This design was run with a modified .lib file in place of the original IHP SG13G2 PDK's. Gate delays, capacitances and power were changed (see the excerpt below), so these are not the results of the original IHP SG13G2. The PDK's .lef, .gds and wire RC files are unchanged.

### src/rtl/tap_result_pkg.sv
// Shared types and constants for the tap result collector.
// Provides byte width, sync byte, FSM state enums and a clog2 helper.
package tap_result_pkg;

  localparam int BYTE_W = 8;
  localparam logic [7:0] SYNC_BYTE = 8'hA5;

  typedef enum logic [1:0] {
    C_WAIT,
    C_PULSE,
    C_CLEAR
  } cap_state_t;

  typedef enum logic {
    S_IDLE,
    S_SEND
  } ser_state_t;

  function automatic int clog2(input int v);
    int r;
    r = 0;
    while ((int'(1) << r) < v) r++;
    return r;
  endfunction

endpackage

### src/rtl/tap_result_fifo.sv
// Result FIFO: synchronous write, registered storage, DEPTH entries of W bits.
// Ports: clk/rst, push+wr_data, pop, rd_data (head), next_data/next_valid
// (entry that becomes head after a pop), full, empty, count.
module tap_result_fifo
  import tap_result_pkg::*;
#(
  parameter int W     = 128,
  parameter int DEPTH = 4
) (
  input  logic                       clk,
  input  logic                       rst,
  input  logic                       push,
  input  logic [W-1:0]               wr_data,
  input  logic                       pop,
  output logic [W-1:0]               rd_data,
  output logic [W-1:0]               next_data,
  output logic                       next_valid,
  output logic                       full,
  output logic                       empty,
  output logic [clog2(DEPTH+1)-1:0]  count
);

  localparam int AW = clog2(DEPTH);
  localparam int CW = clog2(DEPTH+1);

  logic [W-1:0]  mem [DEPTH];
  logic [AW-1:0] wr_ptr;
  logic [AW-1:0] rd_ptr;
  logic [AW-1:0] rd_nxt;
  logic          do_push;
  logic          do_pop;

  assign full    = count == CW'(DEPTH);
  assign empty   = count == '0;
  assign do_push = push && !full;
  assign do_pop  = pop && !empty;
  assign rd_nxt  = rd_ptr + AW'(1);
  assign rd_data = mem[rd_ptr];

  // With a single stored entry, the entry following the head is the one
  // being written this cycle (if any).
  assign next_valid = (count > CW'(1)) || (do_push && count == CW'(1));
  assign next_data  = (count > CW'(1)) ? mem[rd_nxt] : wr_data;

  always_ff @(posedge clk) begin
    if (do_push) mem[wr_ptr] <= wr_data;
  end

  always_ff @(posedge clk or posedge rst) begin
    if (rst) begin
      wr_ptr <= '0;
      rd_ptr <= '0;
      count  <= '0;
    end else begin
      if (do_push) wr_ptr <= wr_ptr + AW'(1);
      if (do_pop)  rd_ptr <= rd_nxt;
      case ({do_push, do_pop})
        2'b10:   count <= count + CW'(1);
        2'b01:   count <= count - CW'(1);
        default: count <= count;
      endcase
    end
  end

endmodule

### src/rtl/tap_result_collector.sv
// Captures engine tap sets into a FIFO, pulses ext_res, streams bytes out.
// Ports: clk, res, found, started, co_buf, ext_res, out_* (valid/ready), pending.
// Macro RESULT_HEADER_EN: prefix each frame with 0xA5 and a sequence byte.
module tap_result_collector
  import tap_result_pkg::*;
#(
  parameter int NUM_OF_TAPS = 16,
  parameter int SIZE        = 32,
  parameter int DEPTH       = 4
) (
  input  logic                          clk,
  input  logic                          res,
  input  logic                          found,
  input  logic                          started,
  input  logic [NUM_OF_TAPS*8-1:0]      co_buf,
  output logic                          ext_res,
  output logic [7:0]                    out_data,
  output logic                          out_valid,
  input  logic                          out_ready,
  output logic                          out_last,
  output logic [clog2(DEPTH+1)-1:0]     pending
);

  localparam int TAP_W = NUM_OF_TAPS * BYTE_W;
`ifdef RESULT_HEADER_EN
  localparam int HDR = 2;
  localparam int EW  = TAP_W + BYTE_W;
`else
  localparam int HDR = 0;
  localparam int EW  = TAP_W;
`endif
  localparam int LEN = NUM_OF_TAPS + HDR;
  localparam int PW  = clog2(LEN + 1);

  if (DEPTH < 2 || (DEPTH & (DEPTH - 1)) != 0 || SIZE < 1) begin : g_bad_cfg
    $error("tap_result_collector: bad DEPTH or SIZE");
  end

  cap_state_t    cstate;
  ser_state_t    sstate;
  logic          push;
  logic          pop;
  logic          full;
  logic          empty;
  logic          next_valid;
  logic [EW-1:0] wr_entry;
  logic [EW-1:0] rd_data;
  logic [EW-1:0] next_data;
  logic [EW-1:0] frame;
  logic [PW-1:0] pos;
  logic [PW-1:0] pos_nxt;
  logic          hs;
  logic          at_last;

`ifdef RESULT_HEADER_EN
  logic [7:0] seq;

  assign wr_entry = {seq, co_buf};

  always_ff @(posedge clk or posedge res) begin
    if (res)       seq <= '0;
    else if (push) seq <= seq + 8'd1;
  end
`else
  assign wr_entry = co_buf;
`endif

  // Full is taken from registered occupancy, so a pop in the same
  // cycle never frees room for a capture until the next cycle.
  assign push    = (cstate == C_WAIT) && found && started && !full;
  assign hs      = out_valid && out_ready;
  assign at_last = pos == PW'(LEN - 1);
  assign pop     = hs && at_last;
  assign pos_nxt = pos + PW'(1);

  function automatic logic [7:0] byte_at(
    input logic [EW-1:0] e,
    input logic [PW-1:0] p
  );
    logic [EW-1:0] sh;
    sh = '0;
`ifdef RESULT_HEADER_EN
    if (p == '0)     return SYNC_BYTE;
    if (p == PW'(1)) return e[EW-1 -: BYTE_W];
    sh = e >> (BYTE_W * (int'(p) - 2));
`else
    sh = e >> (BYTE_W * int'(p));
`endif
    return sh[BYTE_W-1:0];
  endfunction

  tap_result_fifo #(
    .W     (EW),
    .DEPTH (DEPTH)
  ) u_fifo (
    .clk        (clk),
    .rst        (res),
    .push       (push),
    .wr_data    (wr_entry),
    .pop        (pop),
    .rd_data    (rd_data),
    .next_data  (next_data),
    .next_valid (next_valid),
    .full       (full),
    .empty      (empty),
    .count      (pending)
  );

  // Capture: one restart pulse per stored result; C_CLEAR waits for
  // found to drop so a held flag is not captured twice.
  always_ff @(posedge clk or posedge res) begin
    if (res) begin
      cstate  <= C_WAIT;
      ext_res <= 1'b0;
    end else begin
      unique case (cstate)
        C_WAIT: begin
          ext_res <= 1'b0;
          if (push) cstate <= C_PULSE;
        end
        C_PULSE: begin
          ext_res <= 1'b1;
          cstate  <= C_CLEAR;
        end
        C_CLEAR: begin
          ext_res <= 1'b0;
          if (!found) cstate <= C_WAIT;
        end
        default: begin
          ext_res <= 1'b0;
          cstate  <= C_WAIT;
        end
      endcase
    end
  end

  // Serializer: outputs are registered and only move on a handshake.
  always_ff @(posedge clk or posedge res) begin
    if (res) begin
      sstate    <= S_IDLE;
      frame     <= '0;
      pos       <= '0;
      out_data  <= '0;
      out_valid <= 1'b0;
      out_last  <= 1'b0;
    end else begin
      unique case (sstate)
        S_IDLE: begin
          if (!empty) begin
            frame     <= rd_data;
            pos       <= '0;
            out_data  <= byte_at(rd_data, '0);
            out_valid <= 1'b1;
            out_last  <= 1'(LEN == 1);
            sstate    <= S_SEND;
          end
        end
        S_SEND: begin
          if (hs) begin
            if (!at_last) begin
              pos      <= pos_nxt;
              out_data <= byte_at(frame, pos_nxt);
              out_last <= pos_nxt == PW'(LEN - 1);
            end else if (next_valid) begin
              frame    <= next_data;
              pos      <= '0;
              out_data <= byte_at(next_data, '0);
              out_last <= 1'(LEN == 1);
            end else begin
              out_valid <= 1'b0;
              out_last  <= 1'b0;
              out_data  <= '0;
              sstate    <= S_IDLE;
            end
          end
        end
        default: sstate <= S_IDLE;
      endcase
    end
  end

endmodule

### config.mk
export PLATFORM = ihp-sg13g2
export DESIGN_NAME = tap_result_collector
export DESIGN_NICKNAME = d
export VERILOG_FILES = /design/src/rtl/tap_result_pkg.sv /design/src/rtl/tap_result_fifo.sv /design/src/rtl/tap_result_collector.sv
export SDC_FILE = /design/constraint.sdc
export NUM_CORES = 1
export LEC_CHECK = 0
export ABC_AREA = 1
export BUFFER_PORTS_ARGS = -buffer_cell sg13g2_buf_2
export CORE_ASPECT_RATIO = 2
export CORE_MARGIN = 22
export CORE_UTILIZATION = 58
export CTS_BUF_LIST = sg13g2_buf_8
export DETAILED_ROUTE_END_ITERATION = 10
export LIB_FILES = /design/modified/sg13g2_stdcell_typ_1p20V_25C.lib
export PLACE_DENSITY = 0.84
export SYNTH_ARGS = -nofsm -noshare
export SYNTH_HDL_FRONTEND = slang
export SYNTH_SLANG_ARGS = --single-unit
### constraint.sdc
create_clock -name clk -period 4.1 [get_ports clk]
set_input_delay 0.41 -clock clk [delete_from_list [all_inputs] [get_ports clk]]
set_output_delay 0.41 -clock clk [all_outputs]
set_load 0.05 [all_outputs]
### ihp-sg13g2_excerpts/config.mk
# From ihp-sg13g2/config.mk (excerpt)
# A value set with ?= is a default, which the design's own settings replace.
export DONT_USE_CELLS += \
sg13g2_lgcp_1 \
sg13g2_sighold \
sg13g2_slgcp_1 \
sg13g2_dfrbp_2
export IO_PLACER_V ?= Metal2
export IO_PLACER_H ?= Metal3
export CORE_MARGIN ?= 17.5
export PLACE_DENSITY ?= 0.65
export MIN_ROUTING_LAYER    ?= Metal2
export MAX_ROUTING_LAYER    ?= Metal5
### ihp-sg13g2_excerpts/tech.lef
# From ihp-sg13g2/lef/sg13g2_tech.lef (excerpt)
LAYER Metal2
  TYPE ROUTING ;
  DIRECTION VERTICAL ;
  PITCH 0.48 ;
  WIDTH 0.20 ;
END Metal2
LAYER Metal3
  TYPE ROUTING ;
  DIRECTION HORIZONTAL ;
  PITCH 0.42 ;
  WIDTH 0.20 ;
END Metal3
LAYER Metal4
  TYPE ROUTING ;
  DIRECTION VERTICAL ;
  PITCH 0.48 ;
  WIDTH 0.20 ;
END Metal4
LAYER Metal5
  TYPE ROUTING ;
  DIRECTION HORIZONTAL ;
  PITCH 0.42 ;
  WIDTH 0.20 ;
END Metal5
# From ihp-sg13g2/lef/sg13g2_stdcell.lef (excerpt)
SITE CoreSite
  CLASS CORE ;
  SIZE 0.48 BY 3.78 ;
END CoreSite
### ihp-sg13g2_excerpts/setRC.tcl
# From ihp-sg13g2/setRC.tcl (excerpt)
# kohm/um and pF/um, for estimates until the routed wires are extracted.
set_layer_rc -layer Metal2 -resistance 2.53519E-03 -capacitance 1.69121E-04
set_layer_rc -layer Metal3 -resistance 1.54329E-03 -capacitance 1.82832E-04
set_layer_rc -layer Metal4 -resistance 6.31424E-04 -capacitance 1.66454E-04
set_layer_rc -layer Metal5 -resistance 6.84051E-04 -capacitance 8.57431E-05
set_wire_rc -signal -resistance 2.07259E-03 -capacitance 1.73072E-04
set_wire_rc -clock -resistance 2.48603E-03 -capacitance 1.44812E-04
### ihp-sg13g2_excerpts/modified/cells.lib
/* modified .lib: these are not the original PDK's values */
/* Excerpt of the modified library that the flow read. Cells: for some kinds of gate, the type with
   the most instances after synthesis of the first run. It also covers part of the worst setup path
   after synthesis of the first run. Some of that path's arcs have their delay table, with only the
   index points near the path's slews and loads. Further tables are examples, with their first few
   index points only. Other cells, attributes and tables are omitted. */
/* /design/modified/sg13g2_stdcell_typ_1p20V_25C.lib (modified) */
library (sg13g2_stdcell_typ_1p20V_25C) {
  delay_model : table_lookup;
  capacitive_load_unit (1,pf);
  leakage_power_unit : "1pW";
  time_unit : "1ns";
  voltage_unit : "1V";
  input_threshold_pct_fall : 50;
  input_threshold_pct_rise : 50;
  nom_voltage : 1.2;
  output_threshold_pct_fall : 50;
  output_threshold_pct_rise : 50;
  slew_lower_threshold_pct_fall : 20;
  slew_lower_threshold_pct_rise : 20;
  slew_upper_threshold_pct_fall : 80;
  slew_upper_threshold_pct_rise : 80;
  power_lut_template (POWER_7x7ds1) {
    variable_1 : input_transition_time;
    variable_2 : total_output_net_capacitance;
  }
  lu_table_template (TIMING_DELAY_7x7ds1) {
    variable_1 : input_net_transition;
    variable_2 : total_output_net_capacitance;
  }
  power_lut_template (passive_POWER_7x1ds1) {
    variable_1 : input_transition_time;
  }
  cell (sg13g2_buf_4) {
    area : 14.5152;
    cell_leakage_power : 215.907;
    pin (X) {
      direction : "output";
      function : "A";
      timing () {
        related_pin : "A";
        timing_sense : positive_unate;
        timing_type : combinational;
        cell_rise (TIMING_DELAY_7x7ds1) {
          index_1 ("0.0966, 0.174, 0.3294, 0.6408");
          index_2 ("0.001, 0.0936");
          values ( \
            "0.124944, 0.210183", \
            "0.157697, 0.245681", \
            "0.206478, 0.300418", \
            "0.277942, 0.381415" \
          );
        }
      }
    }
    pin (A) {
      direction : "input";
      capacitance : 0.00377619;
    }
  }
  cell (sg13g2_dfrbpq_1) {
    area : 48.9888;
    cell_leakage_power : 500.306;
    pin (Q) {
      direction : "output";
      function : "IQ";
      timing () {
        related_pin : "CLK";
        timing_sense : non_unate;
        timing_type : rising_edge;
        cell_rise (TIMING_DELAY_7x7ds1) {
          index_1 ("0.0186, 0.0966, 0.174");
          index_2 ("0.0234, 0.039, 0.0648");
          values ( \
            "0.190538, 0.22779, 0.289598", \
            "0.223344, 0.260695, 0.322196", \
            "0.245315, 0.282657, 0.344148" \
          );
        }
      }
    }
    pin (CLK) {
      direction : "input";
      capacitance : 0.00293586;
      internal_power () {
        rise_power (passive_POWER_7x1ds1) {
          index_1 ("0.0186, 0.0966");
          values ( \
            "0.013698, 0.013219" \
          );
        }
      }
    }
    pin (D) {
      direction : "input";
      capacitance : 0.0015048;
    }
    pin (RESET_B) {
      direction : "input";
      capacitance : 0.00539186;
    }
    ff (IQ,IQN) {
      clear : "RESET_B'";
      clocked_on : "CLK";
      next_state : "D";
    }
  }
  cell (sg13g2_inv_1) {
    area : 5.4432;
    cell_leakage_power : 74.9738;
    pin (Y) {
      direction : "output";
      function : "!(A)";
    }
    pin (A) {
      direction : "input";
      capacitance : 0.00352696;
    }
  }
  cell (sg13g2_inv_2) {
    area : 7.2576;
    pin (Y) {
      direction : "output";
      function : "!(A)";
      timing () {
        related_pin : "A";
        timing_sense : negative_unate;
        timing_type : combinational;
        cell_fall (TIMING_DELAY_7x7ds1) {
          index_1 ("0.0186, 0.0966");
          index_2 ("0.001, 0.0468, 0.078");
          values ( \
            "0.012285, 0.0508835, 0.0753708", \
            "0.0242949, 0.0832468, 0.110078" \
          );
        }
      }
    }
    pin (A) {
      direction : "input";
      capacitance : 0.0069801;
    }
  }
  cell (sg13g2_nand2_1) {
    area : 7.2576;
    cell_leakage_power : 72.3086;
    pin (Y) {
      direction : "output";
      function : "!(A*B)";
      internal_power () {
        related_pin : "B";
        rise_power (POWER_7x7ds1) {
          index_1 ("0.0186, 0.0966, 0.174");
          index_2 ("0.001, 0.0234");
          values ( \
            "0.00218669, 0.00235208", \
            "0.00201568, 0.00219948", \
            "0.0021461, 0.00213035" \
          );
        }
      }
    }
    pin (A) {
      direction : "input";
      capacitance : 0.00363627;
    }
    pin (B) {
      direction : "input";
      capacitance : 0.00375243;
    }
  }
  cell (sg13g2_nand2_2) {
    area : 10.8864;
    pin (Y) {
      direction : "output";
      function : "!(A*B)";
      timing () {
        related_pin : "A";
        timing_sense : negative_unate;
        timing_type : combinational;
        cell_rise (TIMING_DELAY_7x7ds1) {
          index_1 ("0.0186, 0.0966, 0.174");
          index_2 ("0.001, 0.0468");
          values ( \
            "0.0139025, 0.0589513", \
            "0.0265009, 0.0879594", \
            "0.0325882, 0.110815" \
          );
        }
      }
    }
    pin (A) {
      direction : "input";
      capacitance : 0.00704544;
    }
    pin (B) {
      direction : "input";
      capacitance : 0.00719854;
    }
  }
  cell (sg13g2_o21ai_1) {
    area : 9.072;
    cell_leakage_power : 81.0496;
    pin (Y) {
      direction : "output";
      function : "!((A1+A2)*B1)";
      timing () {
        related_pin : "A1";
        timing_sense : negative_unate;
        timing_type : combinational;
        cell_rise (TIMING_DELAY_7x7ds1) {
          index_1 ("0.0186, 0.0966, 0.174");
          index_2 ("0.001, 0.0234, 0.039");
          values ( \
            "0.0594889, 0.199028, 0.294576", \
            "0.08486, 0.227868, 0.323668", \
            "0.101357, 0.252551, 0.348701" \
          );
        }
      }
      internal_power () {
        related_pin : "B1";
        rise_power (POWER_7x7ds1) {
          index_1 ("0.0186, 0.0966, 0.174");
          index_2 ("0.001, 0.0234, 0.039");
          values ( \
            "0.00141543, 0.00184466, 0.00183829", \
            "0.00128725, 0.0016474, 0.00167997", \
            "0.00141118, 0.0015265, 0.00164046" \
          );
        }
      }
    }
    pin (A1) {
      direction : "input";
      capacitance : 0.00306811;
    }
    pin (A2) {
      direction : "input";
      capacitance : 0.00303995;
    }
    pin (B1) {
      direction : "input";
      capacitance : 0.00292076;
    }
  }
  cell (sg13g2_tiehi) {
    area : 7.2576;
    cell_leakage_power : 49.3562;
    pin (L_HI) {
      direction : "output";
      function : "1";
    }
  }
  cell (sg13g2_xnor2_1) {
    area : 14.5152;
    cell_leakage_power : 146.075;
    pin (Y) {
      direction : "output";
      function : "!(A^B)";
      timing () {
        related_pin : "A";
        timing_sense : non_unate;
        timing_type : combinational;
        cell_rise (TIMING_DELAY_7x7ds1) {
          index_1 ("0.0186, 0.0966");
          index_2 ("0.001, 0.0234, 0.039");
          values ( \
            "0.0380773, 0.13049, 0.193443", \
            "0.0573565, 0.153008, 0.216215" \
          );
        }
      }
    }
    pin (A) {
      direction : "input";
      capacitance : 0.00624019;
    }
    pin (B) {
      direction : "input";
      capacitance : 0.00564802;
    }
  }
}
# results with the modified .lib
After elaboration in Yosys (flattened, before gate mapping). Memory sizes are Yosys's and may differ from the RTL's. Cells that the tools add are included.

Logic and storage cells: 92. Memory bits (writable): 512. Output and inout bits: 14. Input bits: 133. Flip-flop bits (word level): 154. Memories kept: 1.

Memory list: u_fifo.mem (depth 4, bits a word 128, read ports 2, clocked after memory_dff 0, wr ports 1, line tap_result_fifo.sv:26) `logic [W-1:0] mem [DEPTH];`.

Equality and inequality tests: 16. Mux-type cells: 37. Shifts and indexed selects: 1. $lt $le $gt $ge: 1. Reductions and logical operators: 19. Bitwise logic cells: 1. Add/subtract/negate cells: 5.

Operators with widths (count): two-way mux 128 bit (5); one-hot mux 128 bit (2 select lines) (1); >> shifter 128 x 8 -> 8 bit (1); two-way mux 8 bit (4); two-way mux 5 bit (4); one-hot mux 8 bit (2 select lines) (1); two-way mux 1 bit (14); equality test 5 x 4 -> 1 bit (second input constant) (2); one-hot mux 5 bit (2 select lines) (1); logical AND 1 bit (8); inequality test 2 x 1 -> 1 bit (second input constant) (4); AND reduction 4 bit (2); inequality test 2 bit (second input constant) (3); one-hot mux 1 bit (2 select lines) (3); one-hot mux 2 bit (3 select lines) (1); one-hot mux 3 bit (2 select lines) (1); adder 5 x 1 -> 5 bit (second input constant) (1); adder 2 x 1 -> 2 bit (second input constant) (2); equality test 2 x 1 -> 1 bit (second input constant) (2); equality test 2 bit (second input constant) (2); two-way mux 2 bit (2); AND reduction 2 bit (2); adder 3 x 1 -> 3 bit (second input constant) (1); equality test 3 x 1 -> 1 bit (second input constant) (1); other kinds (11) (12).

Depth between registers and ports, before layout. Gate-level depths: netlist of the first run.

Depth after elaboration: 11. Mapped depth: 17. Depth with buffers taken out: 12.

Modules after synthesis. From an unflattened synthesis of the first run, not the netlist that was laid out.

Cell total of the unflattened synthesis: 5155. Area total of the unflattened synthesis: 72046.9 µm².

Modules (own cells, without submodules): tap_result_fifo (times used 1, cells each 3982, sequential area each 25425.2 µm², area an instance 55615.7 µm²); tap_result_collector (times used 1, cells each 1173, sequential area each 7201.4 µm², area an instance 16431.2 µm²).

Worst setup path after synthesis of the first run. OpenSTA, ideal clock, no wires.

Path type: reg2reg. Start point: register u_fifo.count[1]. End point: register frame[31]. Path buffers: 6. Cell stages (with the launch flop): 16. Period minus slack after synthesis: 1.255 ns. Setup slack: 2.845 ns. Arrival time: 1.155 ns. Data required time: 4.000 ns. Cell sequence: dfrbpq_1 buf_4 inv_2 nand2_1 buf_8 inv_2 nand2_2 nand2_1 nand2_2 buf_8 inv_2 buf_8 buf_16 buf_16 nand2_2 nand2_1.

Word-level cells in the longest chain between the ends: 8.

Ends and longest elaborated chain: start, declared (line tap_result_fifo.sv:20) `output logic [clog2(DEPTH+1)-1:0] count`; start signal, assigned (line tap_result_fifo.sv:58) `2'b10: count <= count + CW'(1);`; start signal, assigned (line tap_result_fifo.sv:59) `2'b01: count <= count - CW'(1);`; start signal, assigned (line tap_result_fifo.sv:60) `default: count <= count;`; parallel branches: the longest is 8 deep, another holds greater-than comparator 3 x 1 -> 1 bit; end signal, assigned (line tap_result_collector.sv:150) `frame <= rd_data;`; end signal, assigned (line tap_result_collector.sv:165) `frame <= next_data;`; end, declared (line tap_result_collector.sv:49) `logic [EW-1:0] frame;`.

Parallel ways; which one is timed is not known. The select of a mux whose other input is x is not followed. A chain may end at the register's enable or synchronous reset.

Worst setup path in the final report of the first run.
Start point: register u_fifo.rd_ptr[1]. End point: register frame[51].

Word-level cells in the longest chain between the ends: 7.

Ends and longest elaborated chain: start, declared (line tap_result_fifo.sv:28) `logic [AW-1:0] rd_ptr;`; start signal, assigned (line tap_result_fifo.sv:56) `if (do_pop) rd_ptr <= rd_nxt;`; adder 2 x 1 -> 2 bit (line tap_result_fifo.sv:37) `assign rd_nxt = rd_ptr + AW'(1);`; memory read (4 x 128 bit) (*); two-way mux 128 bit (line tap_result_fifo.sv:43) `assign next_data = (count > CW'(1)) ? mem[rd_nxt] : wr_data;`; two-way mux 128 bit (line tap_result_collector.sv:164) `end else if (next_valid) begin`; two-way mux 128 bit (line tap_result_collector.sv:160) `if (!at_last) begin`; two-way mux 128 bit (line tap_result_collector.sv:159) `if (hs) begin`; one-hot mux 128 bit (2 select lines) (*) (line tap_result_collector.sv:147) `unique case (sstate)`.

Every way passes the cells marked *; elsewhere a longest branch is shown, timed or not. The select of a mux whose other input is x is not followed.

Cells and area after synthesis of the first run, for the excerpt's cell types.
Cells by type: nand2_1 (count 2109, total area 15306.3 µm²); o21ai_1 (count 800, total area 7257.6 µm²); dfrbpq_1 (count 666, total area 32626.5 µm²); inv_1 (count 355, total area 1932.3 µm²); buf_4 (count 166, total area 2409.5 µm²); nand2_2 (count 76, total area 827.4 µm²); inv_2 (count 8, total area 58.1 µm²); xnor2_1 (count 6, total area 87.1 µm²); tiehi (count 1, total area 7.3 µm²); types not in the excerpt (11) (count 965, total area 9986.5 µm²); total (count 5152, total area 70498.5 µm²).

Slew, load and delay along the worst setup path after synthesis of the first run. OpenSTA, ideal clock, no wires.

Path type: reg2reg. Clock arrival at the launching flip-flop: 0.0000 ns.

Arcs: dfrbpq_1 (timing arc CLK -> Q, transitions rise -> rise, slew at the input 0.0000 ns, fanout 2, load capacitance 0.0539 pF, cell delay 0.2558 ns, arrival at the output 0.2558 ns); buf_4 (timing arc A -> X, transitions rise -> rise, slew at the input 0.1939 ns, fanout 4, load capacitance 0.0210 pF, cell delay 0.1831 ns, arrival at the output 0.4389 ns); inv_2 (timing arc A -> Y, transitions rise -> fall, slew at the input 0.0508 ns, fanout 3, load capacitance 0.0108 pF, cell delay 0.0273 ns, arrival at the output 0.4662 ns); nand2_1 (timing arc A -> Y, transitions fall -> rise, slew at the input 0.0199 ns, fanout 1, load capacitance 0.0089 pF, cell delay 0.0311 ns, arrival at the output 0.4973 ns); buf_8 (timing arc A -> X, transitions rise -> rise, slew at the input 0.0362 ns, fanout 8, load capacitance 0.0300 pF, cell delay 0.0841 ns, arrival at the output 0.5814 ns); inv_2 (timing arc A -> Y, transitions rise -> fall, slew at the input 0.0323 ns, fanout 3, load capacitance 0.0142 pF, cell delay 0.0265 ns, arrival at the output 0.6080 ns); nand2_2 (timing arc A -> Y, transitions fall -> rise, slew at the input 0.0211 ns, fanout 4, load capacitance 0.0148 pF, cell delay 0.0280 ns, arrival at the output 0.6360 ns); nand2_1 (timing arc A -> Y, transitions rise -> fall, slew at the input 0.0297 ns, fanout 3, load capacitance 0.0141 pF, cell delay 0.0611 ns, arrival at the output 0.6971 ns); nand2_2 (timing arc B -> Y, transitions fall -> rise, slew at the input 0.0619 ns, fanout 1, load capacitance 0.0089 pF, cell delay 0.0348 ns, arrival at the output 0.7319 ns); buf_8 (timing arc A -> X, transitions rise -> rise, slew at the input 0.0268 ns, fanout 5, load capacitance 0.0303 pF, cell delay 0.0792 ns, arrival at the output 0.8110 ns); inv_2 (timing arc A -> Y, transitions rise -> fall, slew at the input 0.0320 ns, fanout 1, load capacitance 0.0086 pF, cell delay 0.0213 ns, arrival at the output 0.8324 ns); buf_8 (timing arc A -> X, transitions fall -> fall, slew at the input 0.0153 ns, fanout 6, load capacitance 0.0352 pF, cell delay 0.0816 ns, arrival at the output 0.9140 ns); buf_16 (timing arc A -> X, transitions fall -> fall, slew at the input 0.0317 ns, fanout 7, load capacitance 0.1197 pF, cell delay 0.1005 ns, arrival at the output 1.0144 ns); buf_16 (timing arc A -> X, transitions fall -> fall, slew at the input 0.0426 ns, fanout 10, load capacitance 0.0693 pF, cell delay 0.0963 ns, arrival at the output 1.1107 ns); nand2_2 (timing arc A -> Y, transitions fall -> rise, slew at the input 0.0328 ns, fanout 1, load capacitance 0.0039 pF, cell delay 0.0192 ns, arrival at the output 1.1300 ns); nand2_1 (timing arc B -> Y, transitions rise -> fall, slew at the input 0.0168 ns, fanout 1, load capacitance 0.0015 pF, cell delay 0.0249 ns, arrival at the output 1.1549 ns).

Arrival time: 1.1549 ns. Data required time: 4.0002 ns. Setup slack: 2.8453 ns.

# results with the modified .lib
==> impl_metrics.csv, run 1 <==
group,metric,value,unit
setup_path,path_max_fanout,8,
sta,worst_pin_slew,0.4314,ns
clock_network,insertion_delay,0.44,ns
sta,finClkSkew,0.02067,ns
yosys,netlist.area_leader.share,46.28,%
finish,syn_to_final_growth,9.129,%
power,p_per_area,370.1,nW/um2
sta,setup_violations,0,
sta,slew_viol_final,0,
sta,finalCritPeriodShare,66.15,%
yosys,synth_area_leaders,"dfrbpq_1 46%, nand2_1 22%, o21ai_1 10%",
routing,metal3WireLength,54630,um
floorplanning,rows,130,
yosys,synth_area,70500,um2
routing,drtPass1Iterations,6,
yosys,avgSynthCellArea,13.68,um2
clock_network,cts_buffer_depth,3,
status,failed_checks,"fanout limit",
global_routing,antenna_found_initial,0,
routing,ant_nets,0,
floorplanning,start_util,58.26,%
clock_network,path_clk_slew,0.04,ns
setup_path,crit_required,4.43,ns
global_routing,track_usage,12.56,%
global_routing,grt_max_degree,17,
setup_path,slowest_stage,"buf_1",
finish,drive_gt1_share,5.820,%
global_routing,grt_overflow,0,
floorplanning,dieArea,156000,um2
sta,drv_fanout,1,
clock_network,cts_tree,"done",
sta,fmax,0.3687,GHz
yosys,ys_seq_elements,666,
finish,fin_util,63.58,%
routing,wl_metal4,17410,um
place,post-dp-hpwl,121900,um
setup_path,crit_top_cell,"buf_1",
routing,drc,0,
floorplanning,ioPinCount,147,
floorplanning,design.core.area,121000,um2
clock_network,cts_setup_buffers,0,
setup_path,crit_type,"flip-flop to flip-flop",
yosys,post-synth-top-area-cell,"dfrbpq_1",
setup_path,endpoint_kind,"flip-flop",
power,p_leak,2609,nW
sta,grt_setup_unrepaired,"false",
sta,fin_crit,2.712,ns
setup_path,critPathLaunchType,"flip-flop",
routing,drtIter0Drc,3001,
place,gp_congestion,0.5163,
clock_network,hold_buffers,0,
routing,wire_per_inst,24.92,um
global_routing,grt_first_pass_wirelength,234000,um
yosys,yosysWarnings,1,
clock_network,cts.sinks,666,
routing,wl_metal2,79800,um
clock_network,root_buffer,"buf_8",
yosys,yosysSeqAreaShare,46.28,%
place,port_buffers,146,
routing,vias,37643,
setup_path,cpPeakStageDelay,0.31,ns
finish,fin_nets,6222,
clock_network,cts_buffers,101,
floorplanning,num_tap_cells,0,
floorplanning,fp.dieH,537.1,um
finish,fillerInstances,6523,
setup_path,path_cells,"inv_1, buf_1, buf_1, buf_1, buf_1, buf_1, buf_1, buf_1, buf_1, nand2_1, o21ai_1, nand2_1, nand4_1, nand3_1, nand2_1, nand2_1, nand2_1",
power,ir_worst_vdd,14360,uV
sta,tns,0,ns
finish,fin_area,76930,um2
sta,timing.hold.ws,0.1634,ns
routing,via_per_inst,6.171,
sta,hold_violations,0,
yosys,ys_types,20,
place,placed_area,74260,um2
clock_network,cts_resized,0,
floorplanning,fp.dieW,290.5,um
finish,final_cells,6100,
setup_path,arrival,3.05,ns
status,status,"finished, violations left",
finish,n_antenna_cell,0,
flow_run,cap_violations,0,
global_routing,grt_pass1_vias,34287,
yosys,syn_inst,5152,
routing,dr.max_layer_used,"Metal5",
min_path,worst_hold_path_type,"input port to flip-flop",
sta,slew_headroom,82.79,%
routing,wirelength,152000,um
clock_network,htree_levels,4,
place,placed_cells,5986,
-- final cells by class --
cell class / count / area (um2) / share of cell area (%)
flip-flops and latches: 666 / 32630 / 42.41
multi-input cells: 3719 / 30340 / 39.44
repair buffers: 721 / 5519 / 7.174
tie cells: 512 / 3716 / 4.830
clock buffers: 113 / 2665 / 3.464
inverters: 368 / 2052 / 2.667
clock inverters: 1 / 10.89 / 0.01415
-- layout by cell type, fill, tap and decap left out, drive strengths merged --
cell / netlist / routed
nand2: 2185 / 2185
buf: 398 / 834
o21ai: 800 / 800
dfrbpq: 666 / 666
nand3: 549 / 549
tiehi: 1 / 512
inv: 368 / 369
nand4: 129 / 129
nand2b: 43 / 43
xnor2: 6 / 6
nand3b: 6 / 6
xor2: 1 / 1
-- per-layer routing --
| layer | global-route usage (%) | vias up |
|---|---|---|
| Metal5 | 0 | - |
| Metal4 | 1.539 | 27 |
| Metal3 | 15.80 | 2244 |
| Metal2 | 35.14 | 16850 |
| Metal1 | - | 18522 |
-- cell usage after synthesis --
cell      instances
inv_2             8
dfrbpq_1        666
buf_16            8
nand3_1         549
inv_8             1
inv_1           355
nand4_1         129
inv_4             4
nand2_2          76
nand3b_1          6
nand2_1        2109
buf_4           166
buf_8            51
nand2b_1         43
xor2_1            1
buf_1            42
xnor2_1           6
o21ai_1         800
tiehi             1
buf_2           131
-- per-stage QoR --
stage	setup slack, ns	power (W)
after floorplan	1.576	0.02296
after global placement	1.610	0.02480
after detailed placement	1.521	0.02510
after CTS	1.413	0.02839
after global routing	1.169	0.02988
final	1.388	0.02847
-- path summary, 6_finish.rpt --
path	start	end	slack [ns]	depth (start not counted)
min reg2reg	u_fifo.mem[0][48]	u_fifo.mem[0][48]	0.24	2
min	found	cstate[1]	0.16	3
max	u_fifo.rd_ptr[1]	frame[51]	1.39	17
min in group asynchronous	res	frame[27]	0.31	2
max reg2reg	u_fifo.rd_ptr[1]	frame[51]	1.39	17
max in group asynchronous	res	ext_res	2.58	6
-- registers in the layout, indices dropped and copies added, names as in the netlist --
| register | flops |
|---|---|
| out_last | 1 |
| u_fifo.wr_ptr | 2 |
| out_valid | 1 |
| ext_res | 1 |
| u_fifo.mem | 512 |
| u_fifo.rd_ptr | 2 |
| u_fifo.count | 3 |
| sstate | 1 |
| cstate | 2 |
| out_data | 8 |
| pos | 5 |
| frame | 128 |
-- critical path: cells and delay by family (launching register included) --
family                 cells  cell delay (ns)
flip-flops                 1             0.22
buffers and inverters      9             1.98
AND/OR/NAND/NOR            7             0.32
AO/OA/AOI/OAI              1             0.06
-- logic make-up (layout without fill, tap and decap cells) --
| kind of cell | Yosys count | count (layout) | synth area share (%) |
|---|---|---|---|
| and+or+nand+nor | 2912 | 2912 | 32.60 |
| other | 1 | 512 | 0.01029 |
| DFF | 666 | 666 | 46.28 |
| AOI/OAI and AO/OA | 800 | 800 | 10.29 |
| buffers and inverters | 766 | 1203 | 10.67 |
| xor gates and xnor gates | 7 | 7 | 0.1441 |
-- where the power goes --
part,switching [W],internal (W),total (W)
registers,0.00143,0.0155,0.0169
clock network,0.00172,0.00162,0.00334
logic,0.00547,0.00278,0.00825
No activity file was read; power rests on OpenSTA's default activity.
==> inputs of run 2 (changes only) <==
--- a/config.mk
+++ b/config.mk
@@ -5,15 +5,15 @@
 export SDC_FILE = /design/constraint.sdc
 export NUM_CORES = 1
 export LEC_CHECK = 0
-export ABC_AREA = 1
+export ABC_AREA = 0
 export BUFFER_PORTS_ARGS = -buffer_cell sg13g2_buf_2
 export CORE_ASPECT_RATIO = 2
 export CORE_MARGIN = 22
-export CORE_UTILIZATION = 58
+export CORE_UTILIZATION = 57
 export CTS_BUF_LIST = sg13g2_buf_8
 export DETAILED_ROUTE_END_ITERATION = 10
 export LIB_FILES = /design/modified/sg13g2_stdcell_typ_1p20V_25C.lib
-export PLACE_DENSITY = 0.84
+export PLACE_DENSITY = 0.86
 export SYNTH_ARGS = -nofsm -noshare
 export SYNTH_HDL_FRONTEND = slang
 export SYNTH_SLANG_ARGS = --single-unit
==> constraint.sdc (replaced) <==
create_clock -name clk -period 2.2 [get_ports clk]
set_input_delay 0.22 -clock clk [delete_from_list [all_inputs] [get_ports clk]]
set_output_delay 0.22 -clock clk [all_outputs]
set_load 0.05 [all_outputs]
# results with the modified .lib
==> impl_metrics.csv, run 2 <==
group,metric,value,unit
status,status,"finished, violations left",
status,failed_checks,"fanout limit",
routing,drc,0,
finish,fin_area,75110,um2
power,p_leak,2571,nW
finish,final_cells,3370,
setup_path,rr_worst_depth,7,
finish,top_regs,"u_fifo.mem: 512 flops, frame: 128 flops, out_data: 8 flops",
sta,timing.hold.ws,0.1010,ns
setup_path,r2r-end,"frame[114]",
finish,fin_nets,3492,
min_path,hold_end,"u_fifo.mem[2][50]",
finish,largest_reg_flops,512,
setup_path,crit_type,"flip-flop to flip-flop",
global_routing,track_usage,11.01,%
power,switchingPower,0.009432,W
finish,drive_gt1_share,11.72,%
place,port_buffers,146,
setup_path,slowest_stage,"buf_1",
setup_path,cpPeakStageDelay,0.43,ns
yosys,synth_area,66580,um2
power,p_int,0.03766,W
floorplanning,fp.dieH,527.3,um
clock_network,cts_buffers,101,
place,pre_cts_slack,0.2810,ns
setup_path,path_buf_inv,4,
power,swShare,20.03,%
yosys,ys_seq_elements,666,
sta,hold_violations,0,
place,placed_area,70320,um2
finish,top_register,"u_fifo.mem",
power,seqPwrFrac,65.5,%
routing,wire_per_inst,38.14,um
global_routing,grt_overflow,0,
min_path,min_delay_path_depth,2,
yosys,avgSynthCellArea,27.14,um2
global_routing,use_metal3,14.04,%
sta,finClkSkew,0.01703,ns
routing,ant_nets,0,
routing,vias,23083,
clock_network,root_buffer,"buf_8",
routing,wirelength,128500,um
sta,worst_pin_slew,0.6847,ns
routing,drtPass1Iterations,5,
global_routing,grt_max_degree,17,
flow_run,cap_violations,0,
floorplanning,rows,127,
clock_network,htree_levels,4,
place,placed_cells,3127,
finish,syn_to_final_growth,12.80,%
place,post-dp-hpwl,100400,um
routing,drtIter0Drc,1553,
clock_network,cts.sinks,666,
setup_path,timing.rr.start,"u_fifo.rd_ptr[0]",
global_routing,grt_first_pass_wirelength,191800,um
setup_path,arrival,2.28,ns
floorplanning,design.core.area,115900,um2
setup_path,path_cells,"buf_8, buf_4, buf_1, buf_1, mux4_1, mux2_1, mux2_1",
clock_network,insertion_delay,0.43,ns
sta,slew_headroom,72.69,%
global_routing,grt_pass1_vias,23994,
floorplanning,num_tap_cells,0,
min_path,worst_hold_path_type,"input port to flip-flop",
global_routing,top_usage_layer,"Metal2",
yosys,synth_flop_cell,"dfrbpq_1",
setup_path,r2r_slack,0.23,ns
place,gp_congestion,0.5052,
sta,finalCritPeriodShare,89.48,%
global_routing,antenna_found_initial,1,
setup_path,crit_required,2.51,ns
yosys,syn_inst,2453,
min_path,hold_start,"co_buf[50]",
yosys,post-synth-top-area-cell,"dfrbpq_1",
power,p_per_area,627.0,nW/um2
clock_network,path_clk_slew,0.04,ns
sta,drv_fanout,1,
finish,final_common_cell,"mux2_1",
global_routing,use_metal4,0.3452,%
sta,slew_viol_final,0,
setup_path,crit_family,"buffers and inverters",
power,clockPowerShare,13.2,%
setup_path,endpoint_kind,"flip-flop",
clock_network,cts_buffer_depth,3,
setup_path,path_max_fanout,8,
floorplanning,fp.dieW,285.7,um
clock_network,cts_resized,0,
sta,setup_slack,0.2315,ns
floorplanning,start_util,57.44,%
finish,layout_common_cells,"938 x mux2_1, 666 x dfrbpq_1, 512 x tiehi, 259 x mux4_1, 230 x buf_1",
finish,n_antenna_cell,0,
yosys,yosysMostFrequentCell,"mux2_1",
floorplanning,dieArea,150600,um2
routing,via_per_inst,6.850,
yosys,yosysSeqAreaShare,49.00,%
clock_network,cts_tree,"done",
yosys,synth_common_cells,"938 x mux2_1, 666 x dfrbpq_1, 259 x mux4_1",
power,p_comb_share,21.3,%
setup_path,critPathLaunchType,"flip-flop",
yosys,synth_area_leaders,"dfrbpq_1 49%, mux2_1 26%, mux4_1 15%",
sta,fin_crit,1.968,ns
power,ir_worst_vdd,8808,uV
global_routing,use_metal2,31.48,%
yosys,yosysWarnings,1,
floorplanning,ioPinCount,147,
yosys,ys_types,36,
finish,fillerInstances,4993,
sta,setup_violations,0,
yosys,netlist.area_leader.share,49.00,%
sta,fmax,0.5080,GHz
sta,tns,0,ns
sta,grt_setup_unrepaired,"false",
run 2: worst max path at each step:
stage          cells after the start            endpoint  slack (ns)             start
2_1_floorplan                      8          frame[100]        0.80   u_fifo.count[1]
3_3_place_gp                       8  u_fifo.mem[3][111]        0.36             found
3_5_place_dp                       8          frame[114]        0.28  u_fifo.rd_ptr[0]
4_1_cts                            8          frame[114]        0.26  u_fifo.rd_ptr[0]
5_1_grt                            7          frame[114]        0.17  u_fifo.rd_ptr[0]
6_report                           7          frame[114]        0.23  u_fifo.rd_ptr[0]
run 2: area by class of cell:
cell class	instances	area, um2	share of cell area, %
tie cells	512	3716	4.948
repair buffers	626	6681	8.895
inverters	24	134.3	0.1788
clock inverters	1	10.89	0.01449
flip-flops and latches	666	32630	43.44
clock buffers	113	2665	3.549
multi-input cells	1428	29270	38.97
run 2: kinds of logic (layout without fill, tap and decap cells):
group / after synthesis / in the layout / share of synthesized area [%]
mux: 1197 / 1197 / 40.38
flops: 666 / 666 / 49.00
buf+inv: 358 / 764 / 7.023
simple gates: 137 / 137 / 1.959
compound gates: 88 / 88 / 1.490
xor+xnor: 6 / 6 / 0.1308
other cells: 1 / 512 / 0.01090
run 2: per-layer routing:
layer | wire [um] | vias to the layer above
Metal1 | - | 11325
Metal3 | 46800 | 640
Metal2 | 76780 | 11106
Metal5 | 80 | -
Metal4 | 4871 | 12
run 2: timing repair:
| action | 4_1_cts | 5_1_grt |
|---|---|---|
| hold buffers | 115 | 14 |
| endpoints found under the hold margin | 412 | 48 |
| setup buffers | 0 | 0 |
run 2: stage by stage:
step	util, %	total power (W)
2_1_floorplan	-	0.03831
3_3_place_gp	60.66	0.04009
3_5_place_dp	60.67	0.04086
4_1_cts	64.60	0.04704
5_1_grt	64.80	0.04850
6_report	64.80	0.04709
run 2: power by group through the flow:
| stage | combinational (W) | clock [W] | sequential [W] |
|---|---|---|---|
| 6_report | 0.0100 | 0.00621 | 0.0309 |
| 3_5_place_dp | 0.00979 | 0 | 0.0311 |
| 4_1_cts | 0.0100 | 0.00621 | 0.0308 |
| 3_3_place_gp | 0.00946 | 0 | 0.0306 |
| 5_1_grt | 0.0107 | 0.00661 | 0.0312 |
| 2_1_floorplan | 0.00823 | 0 | 0.0301 |
==> inputs of run 3 (changes only) <==
--- a/config.mk
+++ b/config.mk
@@ -6,7 +6,7 @@
 export NUM_CORES = 1
 export LEC_CHECK = 0
 export ABC_AREA = 0
-export BUFFER_PORTS_ARGS = -buffer_cell sg13g2_buf_2
+export BUFFER_PORTS_ARGS = -buffer_cell sg13g2_buf_4
 export CORE_ASPECT_RATIO = 2
 export CORE_MARGIN = 22
 export CORE_UTILIZATION = 57
# results with the modified .lib
==> impl_metrics.csv, run 3 (synthesis results as in run 2) <==
group,metric,value,unit
floorplanning,ioPinCount,147,
global_routing,grt_max_degree,17,
global_routing,grt_overflow,0,
setup_path,critPathLaunchType,"flip-flop",
status,status,"finished, violations left",
finish,final_cells,3363,
finish,syn_to_final_growth,13.99,%
power,p_comb_share,21.1,%
floorplanning,design.core.area,115900,um2
floorplanning,start_util,57.44,%
place,placed_cells,3119,
flow_run,cap_violations,0,
power,p_per_area,620.3,nW/um2
finish,drive_gt1_share,12.22,%
power,p_int,0.03766,W
clock_network,root_buffer,"buf_8",
sta,fmax,0.4913,GHz
clock_network,cts.sinks,666,
routing,vias,23198,
place,port_buffers,146,
power,swShare,20.00,%
sta,slew_headroom,78.10,%
clock_network,cts_buffer_depth,3,
sta,finClkSkew,0.01790,ns
clock_network,cts_setup_buffers,0,
floorplanning,num_tap_cells,0,
power,switchingPower,0.009413,W
sta,finalCritPeriodShare,92.53,%
floorplanning,rows,127,
finish,layout_common_cells,"938 x mux2_1, 666 x dfrbpq_1, 512 x tiehi, 259 x mux4_1, 206 x buf_1",
floorplanning,dieArea,150600,um2
finish,top_register,"u_fifo.mem",
sta,drv_fanout,1,
routing,wire_per_inst,38.22,um
setup_path,arrival,2.35,ns
place,post-dp-hpwl,99810,um
global_routing,grt_pass1_vias,24214,
setup_path,crit_required,2.51,ns
routing,drtIter0Drc,1535,
setup_path,path_max_fanout,8,
routing,via_per_inst,6.898,
sta,hold_violations,0,
power,ir_worst_vdd,8747,uV
finish,final_common_cell,"mux2_1",
finish,fin_util,65.48,%
sta,tns,0,ns
clock_network,cts_tree,"done",
clock_network,cts_buffers,101,
global_routing,grt_first_pass_wirelength,192000,um
sta,grt_setup_unrepaired,"false",
finish,top_regs,"u_fifo.mem: 512 flops, frame: 128 flops, out_data: 8 flops",
place,gp_congestion,0.5093,
floorplanning,fp.dieH,527.3,um
power,p_leak,2544,nW
setup_path,crit_type,"flip-flop to flip-flop",
routing,drc,0,
clock_network,path_clk_slew,0.04,ns
setup_path,endpoint_kind,"flip-flop",
floorplanning,fp.dieW,285.7,um
clock_network,htree_levels,4,
global_routing,antenna_found_initial,0,
sta,worst_pin_slew,0.5491,ns
finish,largest_reg_flops,512,
power,clockPowerShare,13.2,%
routing,wirelength,128500,um
min_path,worst_hold_path_type,"input port to flip-flop",
clock_network,insertion_delay,0.43,ns
sta,fin_crit,2.036,ns
status,failed_checks,"fanout limit",
routing,drtPass1Iterations,5,
routing,ant_nets,0,
global_routing,track_usage,11.04,%
sta,setup_violations,0,
power,seqPwrFrac,65.6,%
clock_network,cts_resized,0,
sta,slew_viol_final,0,
finish,fin_nets,3484,
-- run 3: final timing paths --
| check | slack, ns | depth (start not counted) | startpoint | to |
|---|---|---|---|---|
| max reg2reg | 0.16 | 7 | u_fifo.count[0] | frame[78] |
| max | 0.16 | 7 | u_fifo.count[0] | frame[78] |
| min | 0.18 | 4 | found | cstate[0] |
| min reg2reg | 0.27 | 1 | u_fifo.wr_ptr[1] | u_fifo.wr_ptr[1] |
| min in group asynchronous | 0.25 | 3 | res | frame[120] |
| max in group asynchronous | 1.35 | 5 | res | frame[91] |
-- run 3: final cells by class --
cell class	instances	area, um2
Clock buffer	113	2665
Fill cell	4946	40010
Multi-Input combinational cell	1428	29270
Clock inverter	1	10.89
Inverter	24	134.3
Tie cell	512	3716
Sequential cell	666	32630
Timing Repair Buffer	618	7464
Antenna cell	1	5.443
-- run 3: repair_timing --
item / CTS / global route
setup endpoints to repair: 0 / 0
hold buffers: 129 / 0
endpoints found under the hold margin: 513 / 0
-- run 3: metrics by stage --
step | area, um2 | hold WS (ns) | power (W) | setup slack (ns)
global placement | 71100 | 0.2471 | 0.04012 | 0.3975
global route | 75890 | 0.1216 | 0.04844 | 0.09415
floorplan | 70290 | 0.2480 | 0.03831 | 0.7965
CTS | 75890 | 0.1210 | 0.04700 | 0.1881
detailed placement | 71110 | 0.2548 | 0.04080 | 0.2266
finish | 75890 | 0.1802 | 0.04707 | 0.1644
-- run 3: power by group through the flow --
| stage | Clock (W) | Combinational [W] | Sequential (W) |
|---|---|---|---|
| finish | 0.00623 | 0.00994 | 0.0309 |
| global route | 0.00663 | 0.0106 | 0.0312 |
| CTS | 0.00621 | 0.00993 | 0.0309 |
| detailed placement | 0 | 0.00971 | 0.0311 |
| global placement | 0 | 0.00942 | 0.0307 |
| floorplan | 0 | 0.00823 | 0.0301 |
-- run 3: layer usage --
layer   wire length [um]  part of all wire, %  global-route usage, %
Metal2             75260                   59                  31.21
Metal3             47000                   37                  14.12
Metal4              6200                  4.8                 0.6168
Metal5                76                0.059                      0
-- run 3: critical path, stage by stage, from the launching register on --
cell and delay (ns):
dfrbpq_1 0.22, nor3_2 0.23, nor2_2 0.18, a21oi_2 0.39, buf_8 0.19, buf_1 0.24, buf_2 0.28, mux2_1 0.21
